==> src/rtl/uart_pkg.sv <==
// Shared definitions for the UART transmit frame engine: FSM state encoding,
// tx output-mux select codes, default geometry and the tx mux helper.
package uart_pkg;

    localparam int DATA_WIDTH_DEF    = 8;
    localparam int MIN_DATA_BITS_DEF = 5;

    typedef enum logic [2:0] {
        ST_IDLE   = 3'd0,
        ST_ARMED  = 3'd1,
        ST_START  = 3'd2,
        ST_DATA   = 3'd3,
        ST_PARITY = 3'd4,
        ST_STOP   = 3'd5,
        ST_BREAK  = 3'd6
    } tx_state_e;

    typedef enum logic [1:0] {
        SEL_START  = 2'd0,
        SEL_STOP   = 2'd1,
        SEL_DATA   = 2'd2,
        SEL_PARITY = 2'd3
    } tx_sel_e;

    function automatic logic tx_mux(input tx_sel_e sel, input logic data_bit, input logic parity_bit);
        logic v;
        case (sel)
            SEL_START:  v = 1'b0;
            SEL_DATA:   v = data_bit;
            SEL_PARITY: v = parity_bit;
            default:    v = 1'b1;
        endcase
        return v;
    endfunction

endpackage

==> src/rtl/uart_tx_frame_engine_if.sv <==
// Character handshake, frame configuration and serial/status outputs of the
// UART transmit engine, grouped with register-block (master) and engine (slave) views.
interface uart_tx_frame_engine_if #(parameter int DATA_WIDTH = 8);
    localparam int LEN_W = $clog2(DATA_WIDTH);

    logic                  baud_tick;
    logic                  data_valid;
    logic                  data_ready;
    logic [DATA_WIDTH-1:0] data_in;
    logic [LEN_W-1:0]      char_len;
    logic                  parity_en;
    logic                  parity_odd;
    logic                  two_stop;
    logic                  send_break;
    logic                  tx;
    logic                  busy;
    logic                  frame_done;

    modport master (
        output baud_tick, data_valid, data_in, char_len, parity_en, parity_odd, two_stop, send_break,
        input  data_ready, tx, busy, frame_done
    );

    modport slave (
        input  baud_tick, data_valid, data_in, char_len, parity_en, parity_odd, two_stop, send_break,
        output data_ready, tx, busy, frame_done
    );
endinterface

==> src/rtl/uart_tx_shift_reg.sv <==
// Character shift register for the UART transmitter: loads a character, shifts
// right on data-bit ticks, counts bits sent and holds the parity of the active bits.
module uart_tx_shift_reg #(
    parameter int DATA_WIDTH = 8,
    parameter int LEN_W      = 3
) (
    input  logic                  clk,
    input  logic                  reset,
    input  logic                  i_load,
    input  logic                  i_shift,
    input  logic [DATA_WIDTH-1:0] i_data,
    input  logic [LEN_W-1:0]      i_len_m1,
    input  logic                  i_parity_odd,
    output logic                  o_next_bit,
    output logic                  o_parity,
    output logic                  o_last
);

    logic [DATA_WIDTH-1:0] r_shift;
    logic [LEN_W-1:0]      r_bit_cnt;
    logic [LEN_W-1:0]      r_len_m1;
    logic                  r_parity;

    // Bits above the character length never reach the line, so they are excluded here.
    function automatic logic masked_parity(input logic [DATA_WIDTH-1:0] data,
                                           input logic [LEN_W-1:0] len_m1, input logic odd);
        logic acc;
        acc = odd;
        for (int i = 0; i < DATA_WIDTH; i++) begin
            if (i <= int'(len_m1)) begin
                acc = acc ^ data[i];
            end
        end
        return acc;
    endfunction

    // Load on accept, shift and count on each data-bit tick.
    always_ff @(posedge clk) begin
        if (!reset) begin
            r_shift   <= '0;
            r_bit_cnt <= '0;
            r_len_m1  <= '0;
            r_parity  <= 1'b0;
        end else if (i_load) begin
            r_shift   <= i_data;
            r_bit_cnt <= '0;
            r_len_m1  <= i_len_m1;
            r_parity  <= masked_parity(i_data, i_len_m1, i_parity_odd);
        end else if (i_shift) begin
            r_shift   <= {1'b0, r_shift[DATA_WIDTH-1:1]};
            r_bit_cnt <= r_bit_cnt + LEN_W'(1);
        end else begin
            r_shift   <= r_shift;
            r_bit_cnt <= r_bit_cnt;
        end
    end

    // Bit that sits at the LSB after this cycle's update, so tx can be registered with no lag.
    assign o_next_bit = i_shift ? r_shift[1] : r_shift[0];
    assign o_parity   = r_parity;
    assign o_last     = (r_bit_cnt == r_len_m1);

endmodule

==> src/rtl/uart_tx_frame_engine.sv <==
// UART transmit frame engine: start / data / optional parity / 1-2 stop bits paced by baud_tick.
// Optional break generation is built when UART_TX_BREAK_EN is defined.
module uart_tx_frame_engine
    import uart_pkg::*;
#(
    parameter int DATA_WIDTH    = DATA_WIDTH_DEF,
    parameter int MIN_DATA_BITS = MIN_DATA_BITS_DEF
) (
    input  logic                   UCLK,
    input  logic                   reset,
    uart_tx_frame_engine_if.slave  bus
);

    localparam int               LEN_W      = $clog2(DATA_WIDTH);
    localparam logic [LEN_W-1:0] MIN_LEN_M1 = LEN_W'(MIN_DATA_BITS - 1);

    tx_state_e        r_state, w_state_n;
    logic             r_stop_cnt, w_stop_cnt_n;
    logic             r_parity_en, r_two_stop;
    logic             r_tx, r_busy, r_frame_done;
    logic             w_ready, w_accept, w_tick, w_done_n, w_tx_n;
    logic             w_next_bit, w_parity, w_last, w_shift;
    logic [LEN_W-1:0] w_len_m1;
    tx_sel_e          w_sel;

    assign w_tick   = bus.baud_tick;
    assign w_ready  = (r_state == ST_IDLE);
    assign w_accept = bus.data_valid & w_ready;
    assign w_len_m1 = (bus.char_len < MIN_LEN_M1) ? MIN_LEN_M1 : bus.char_len;
    assign w_shift  = (r_state == ST_DATA) & w_tick;

`ifndef UART_TX_BREAK_EN
    logic w_unused_break;
    assign w_unused_break = bus.send_break;
`endif

    uart_tx_shift_reg #(.DATA_WIDTH(DATA_WIDTH), .LEN_W(LEN_W)) u_shift (
        .clk          (UCLK),
        .reset        (reset),
        .i_load       (w_accept),
        .i_shift      (w_shift),
        .i_data       (bus.data_in),
        .i_len_m1     (w_len_m1),
        .i_parity_odd (bus.parity_odd),
        .o_next_bit   (w_next_bit),
        .o_parity     (w_parity),
        .o_last       (w_last)
    );

    // Next-state, stop counter and end-of-frame decode.
    always_comb begin
        w_state_n    = r_state;
        w_stop_cnt_n = r_stop_cnt;
        w_done_n     = 1'b0;
        case (r_state)
            ST_IDLE: begin
                if (w_accept) begin
                    w_state_n = ST_ARMED;
`ifdef UART_TX_BREAK_EN
                end else if (bus.send_break) begin
                    w_state_n = ST_BREAK;
`endif
                end else begin
                    w_state_n = ST_IDLE;
                end
            end
            ST_ARMED: begin
                if (w_tick) w_state_n = ST_START;
                else        w_state_n = ST_ARMED;
            end
            ST_START: begin
                if (w_tick) w_state_n = ST_DATA;
                else        w_state_n = ST_START;
            end
            ST_DATA: begin
                if (w_tick && w_last) begin
                    w_state_n    = r_parity_en ? ST_PARITY : ST_STOP;
                    w_stop_cnt_n = 1'b0;
                end else begin
                    w_state_n = ST_DATA;
                end
            end
            ST_PARITY: begin
                if (w_tick) begin
                    w_state_n    = ST_STOP;
                    w_stop_cnt_n = 1'b0;
                end else begin
                    w_state_n = ST_PARITY;
                end
            end
            ST_STOP: begin
                if (w_tick && r_two_stop && !r_stop_cnt) begin
                    w_stop_cnt_n = 1'b1;
                end else if (w_tick) begin
                    w_state_n = ST_IDLE;
                    w_done_n  = 1'b1;
                end else begin
                    w_state_n = ST_STOP;
                end
            end
`ifdef UART_TX_BREAK_EN
            // Pre-setting the stop counter leaves exactly one stop bit after a break.
            ST_BREAK: begin
                if (w_tick && !bus.send_break) begin
                    w_state_n    = ST_STOP;
                    w_stop_cnt_n = 1'b1;
                end else begin
                    w_state_n = ST_BREAK;
                end
            end
`endif
            default: begin
                w_state_n = ST_IDLE;
            end
        endcase
    end

    // Line level follows the state being entered so tx changes on the same edge as the state.
    always_comb begin
        case (w_state_n)
            ST_START, ST_BREAK: w_sel = SEL_START;
            ST_DATA:            w_sel = SEL_DATA;
            ST_PARITY:          w_sel = SEL_PARITY;
            default:            w_sel = SEL_STOP;
        endcase
        w_tx_n = tx_mux(w_sel, w_next_bit, w_parity);
    end

    // State, latched frame configuration and registered outputs.
    always_ff @(posedge UCLK) begin
        if (!reset) begin
            r_state      <= ST_IDLE;
            r_stop_cnt   <= 1'b0;
            r_parity_en  <= 1'b0;
            r_two_stop   <= 1'b0;
            r_tx         <= 1'b1;
            r_busy       <= 1'b0;
            r_frame_done <= 1'b0;
        end else begin
            r_state      <= w_state_n;
            r_stop_cnt   <= w_stop_cnt_n;
            r_tx         <= w_tx_n;
            r_busy       <= (w_state_n != ST_IDLE);
            r_frame_done <= w_done_n;
            if (w_accept) begin
                r_parity_en <= bus.parity_en;
                r_two_stop  <= bus.two_stop;
            end else begin
                r_parity_en <= r_parity_en;
                r_two_stop  <= r_two_stop;
            end
        end
    end

    assign bus.data_ready = w_ready;
    assign bus.tx         = r_tx;
    assign bus.busy       = r_busy;
    assign bus.frame_done = r_frame_done;

endmodule

==> src/flat_wrapper.sv <==
// flat-port wrapper written by rule: the top's interface ports become plain ports
module uart_tx_frame_engine_flat import uart_pkg::*;
#(
    parameter int DATA_WIDTH    = DATA_WIDTH_DEF,
    parameter int MIN_DATA_BITS = MIN_DATA_BITS_DEF
)
  (UCLK, reset, bus_baud_tick, bus_data_valid, bus_data_in, bus_char_len, bus_parity_en, bus_parity_odd, bus_two_stop, bus_send_break, bus_data_ready, bus_tx, bus_busy, bus_frame_done);
  uart_tx_frame_engine_if #(.DATA_WIDTH(DATA_WIDTH)) bus_i ();
  input  logic UCLK;
  input  logic reset;
  input wire logic [$bits(bus_i.baud_tick)-1:0] bus_baud_tick;
  input wire logic [$bits(bus_i.data_valid)-1:0] bus_data_valid;
  input wire logic [$bits(bus_i.data_in)-1:0] bus_data_in;
  input wire logic [$bits(bus_i.char_len)-1:0] bus_char_len;
  input wire logic [$bits(bus_i.parity_en)-1:0] bus_parity_en;
  input wire logic [$bits(bus_i.parity_odd)-1:0] bus_parity_odd;
  input wire logic [$bits(bus_i.two_stop)-1:0] bus_two_stop;
  input wire logic [$bits(bus_i.send_break)-1:0] bus_send_break;
  output wire logic [$bits(bus_i.data_ready)-1:0] bus_data_ready;
  output wire logic [$bits(bus_i.tx)-1:0] bus_tx;
  output wire logic [$bits(bus_i.busy)-1:0] bus_busy;
  output wire logic [$bits(bus_i.frame_done)-1:0] bus_frame_done;
  assign bus_i.baud_tick = bus_baud_tick;
  assign bus_i.data_valid = bus_data_valid;
  assign bus_i.data_in = bus_data_in;
  assign bus_i.char_len = bus_char_len;
  assign bus_i.parity_en = bus_parity_en;
  assign bus_i.parity_odd = bus_parity_odd;
  assign bus_i.two_stop = bus_two_stop;
  assign bus_i.send_break = bus_send_break;
  assign bus_data_ready = bus_i.data_ready;
  assign bus_tx = bus_i.tx;
  assign bus_busy = bus_i.busy;
  assign bus_frame_done = bus_i.frame_done;
  uart_tx_frame_engine #(.DATA_WIDTH(DATA_WIDTH), .MIN_DATA_BITS(MIN_DATA_BITS)) u_core (.UCLK(UCLK), .reset(reset), .bus(bus_i));
endmodule
==> config.mk <==
export PLATFORM = ihp-sg13g2
export DESIGN_NAME = uart_tx_frame_engine_flat
export DESIGN_NICKNAME = d
export VERILOG_FILES = /design/src/rtl/uart_pkg.sv /design/src/rtl/uart_tx_frame_engine_if.sv /design/src/rtl/uart_tx_shift_reg.sv /design/src/rtl/uart_tx_frame_engine.sv /design/src/flat_wrapper.sv
export SDC_FILE = /design/constraint.sdc
export NUM_CORES = 1
export LEC_CHECK = 0
export BUFFER_PORTS_ARGS = -buffer_cell sg13g2_buf_2
export CORE_UTILIZATION = 45
export CTS_CLUSTER_SIZE = 7
export DETAILED_ROUTE_END_ITERATION = 8
export GPL_ROUTABILITY_DRIVEN = 0
export PLACE_DENSITY = 0.77
export SLEW_MARGIN = 20
export SYNTH_ARGS = -nofsm -noshare
export SYNTH_HDL_FRONTEND = slang
export SYNTH_SLANG_ARGS = --single-unit
==> constraint.sdc <==
create_clock -name UCLK -period 1.1 [get_ports UCLK]
set_clock_uncertainty 0.05 [all_clocks]
set_input_delay 0.275 -clock UCLK [delete_from_list [all_inputs] [get_ports UCLK]]
set_output_delay 0.275 -clock UCLK [all_outputs]
set_load 0.02 [all_outputs]
==> reports/results.ini <==
[run_status]
status=finished, final reports clean

[worst_setup_path]
worstPathRequired_ns=0.77
cp_top_family=buffers and inverters
critPathBufInv=3
timing.reg2reg.setup_slack_ns=0.03
critPathKind=flop to primary output
crit_chain=buf_8, nor3_2, buf_2, buf_8
max_stage_delay_ns=0.20
cp_common_cell=buf_8
cp_data_arrival_time_ns=0.76
crit_start=u_core.r_state[0]
path_max_fanout=5
cp_slowest_cell=dfrbpq_2
start_kind=flop
reg2reg_from=u_core.u_shift.r_bit_cnt[1]
worst_setup_path_end_kind=primary output

[clock_tree]
cts_tree=done
clockBufferDepth=2
post_cts_hold_buffer_count=0
insertion_delay_ns=0.20
root_buffer=buf_4
path_clk_slew_ns=0.05
cts_made_buffers=5
cts.sinks=24
cts_htree_levels=2

[global_route]
grt_max_degree=9
grt-ovfl-total=0
antenna_found_initial=0
grt_pass1_vias=1206
grt_usage=0.0573
grt_pass1_wl_mm=7.69

[routing]
wl_metal4_um=207
route.detailed.drc=0
drt-initial-drc-count=64
firstDrtPassIters=4
viasPerCell=5.28
route.top_layer_used=Metal4
route.metal3.wl_mm=1.86
wl_mm=4.80
wl_metal2_mm=2.74
dr_total_vias=1262
post_drt_wl_per_cell_um=20.1
ant_nets=0

[placed_design]
hpwl_mm=3.42
placed_area_um2=3030
port_buffers=21
place_ws_ns=-0.0906
dp_cells=221

[yosys]
yosysSeqAreaShare=0.466
syn_avg_cell_area_um2=16.4
synth_top_area_share=0.466
synthTopCellsByArea=dfrbpq_1, a21oi_1, a221oi_1
netlist_instances=154
synth.cell_area_um2=2530
yosys.cell_types.count=31
synth_top_area_cell=dfrbpq_1
ys_seq_elements=24
synthTopCellsByCount=dfrbpq_1, nor2_1, a21oi_1
synthFlopType=dfrbpq_1
ys.warnings.count=1
yosysMostFrequentCell=dfrbpq_1

[sta]
drv_slew=0
relSlewSlack=0.916
setup_tns_ns=0
hold_viol_final=0
fin_crit_sh=0.983
setup_viol=0
fin_ws_ns=0.0191
whs_ns=0.194
max_freq_mhz=925
grt_setup_unrepaired=yes
drv_fanout=0
worst_slew_pin_slew_ns=0.209
finalCriticalPeriod_ns=1.08

[floorplanning]
fp.dieArea_um2=12100
core_um2=5340
taps=0
start_util=0.473
boundaryPins=23
placementRows=19
die_w_um=110
die_height_um=110

[min_path]
min_from=bus_two_stop
holdCritPathClass=input pin to flop

[layout]
final_area_um2=3320
fin_cells=239
syn_to_final_growth_pct=31.3
fin_nets=257
n_antenna_cell=0
drive_gt1_frac=0.234

[flow_run]
drv_cap=0

[pwr]
p_leak_nw=144
power_density_nw_per_um2=612
ir_drop_mv=5.89

## metal layers
metal	GRT usage	vias to the layer above
Metal1	-	701
Metal2	0.157	525
Metal3	0.0805	36
Metal4	0.00200	0
Metal5	0	-
## worst reg2reg max path, delay by kind of cell (launching register included)
kind / cells / stage delay, ns
compound gates: 2 / 0.23
xor+xnor: 1 / 0.11
flops: 1 / 0.20
simple gates: 2 / 0.34
## registers in the layout, summed over array words and instances, names as in the netlist
register and cells:
u_core.u_shift.r_shift 8, u_core.r_state 3, u_core.u_shift.r_bit_cnt 3, u_core.u_shift.r_len_m1 3, u_core.bus.busy 1, u_core.bus.frame_done 1, u_core.bus.tx 1, u_core.r_parity_en 1
u_core.r_stop_cnt 1, u_core.r_two_stop 1, u_core.u_shift.o_parity 1
## path summary, 6_finish.rpt
path | cells past startpoint | end
worst max register to register | 5 | u_core.bus.tx
worst max-delay path | 4 | bus_data_ready
worst min register to register | 2 | u_core.r_two_stop
worst min-delay path | 3 | u_core.r_two_stop
## area by class of cell
type,instances,area [µm²]
Sequential cell,24,1180
Multi-Input combinational cell,116,1220
Inverter,6,32.7
Clock buffer,8,94.3
Fill cell,291,2030
Timing Repair Buffer,61,611
Tie cell,24,174
## kinds of logic (layout without fill, tap and decap cells)
kind of cell,Yosys count,after routing,synth area share
AOI/OAI and AO/OA,31,31,0.131
xor gates and xnor gates,13,13,0.0747
buffers and inverters,13,75,0.0654
DFF,24,24,0.466
muxes,1,1,0.00718
other,1,24,0.00287
and+or+nand+nor,71,71,0.253
## power by group
part	total, mW	internal (mW)	switching [mW]
logic	0.355	0.175	0.179
clock network	0.396	0.198	0.197
registers	1.28	1.25	0.0236
## per-stage QoR
| stage | utilization | total power [mW] |
|---|---|---|
| 5_1_grt | 0.621 | 2.11 |
| 3_3_place_gp | 0.566 | 1.58 |
| 6_report | 0.621 | 2.03 |
| 2_1_floorplan | - | 1.50 |
| 3_5_place_dp | 0.566 | 1.59 |
| 4_1_cts | 0.596 | 2.01 |
## cell usage in the layout, fill, tap and decap left out, types with 2 or more instances in the layout
| cell type | count |
|---|---|
| nand3b_1 | 2 |
| a21oi_1 | 13 |
| nor3_2 | 3 |
| nand2b_1 | 6 |
| a22oi_1 | 2 |
| nor2b_1 | 7 |
| dfrbpq_2 | 4 |
| buf_4 | 6 |
| buf_2 | 26 |
| tiehi | 24 |
| nand3_1 | 4 |
| or3_1 | 2 |
| inv_1 | 6 |
| dfrbpq_1 | 20 |
| nor3_1 | 8 |
| xnor2_1 | 7 |
| buf_1 | 30 |
| buf_8 | 7 |
| nor2b_2 | 3 |
| nand2_2 | 2 |
| nand2_1 | 10 |
| o21ai_1 | 6 |
| xor2_1 | 6 |
| a221oi_1 | 8 |
| nor2_2 | 2 |
| nor2_1 | 16 |
## timing repair
| item | 4_1_cts | 5_1_grt |
|---|---|---|
| setup buffers | 4 | 6 |
| pin swaps | 1 | 6 |
| setup endpoints to repair | 2 | 20 |
| hold endpoints to repair | 0 | 0 |
| resized for setup | 5 | 15 |
Power figures use the tool's default switching activity.
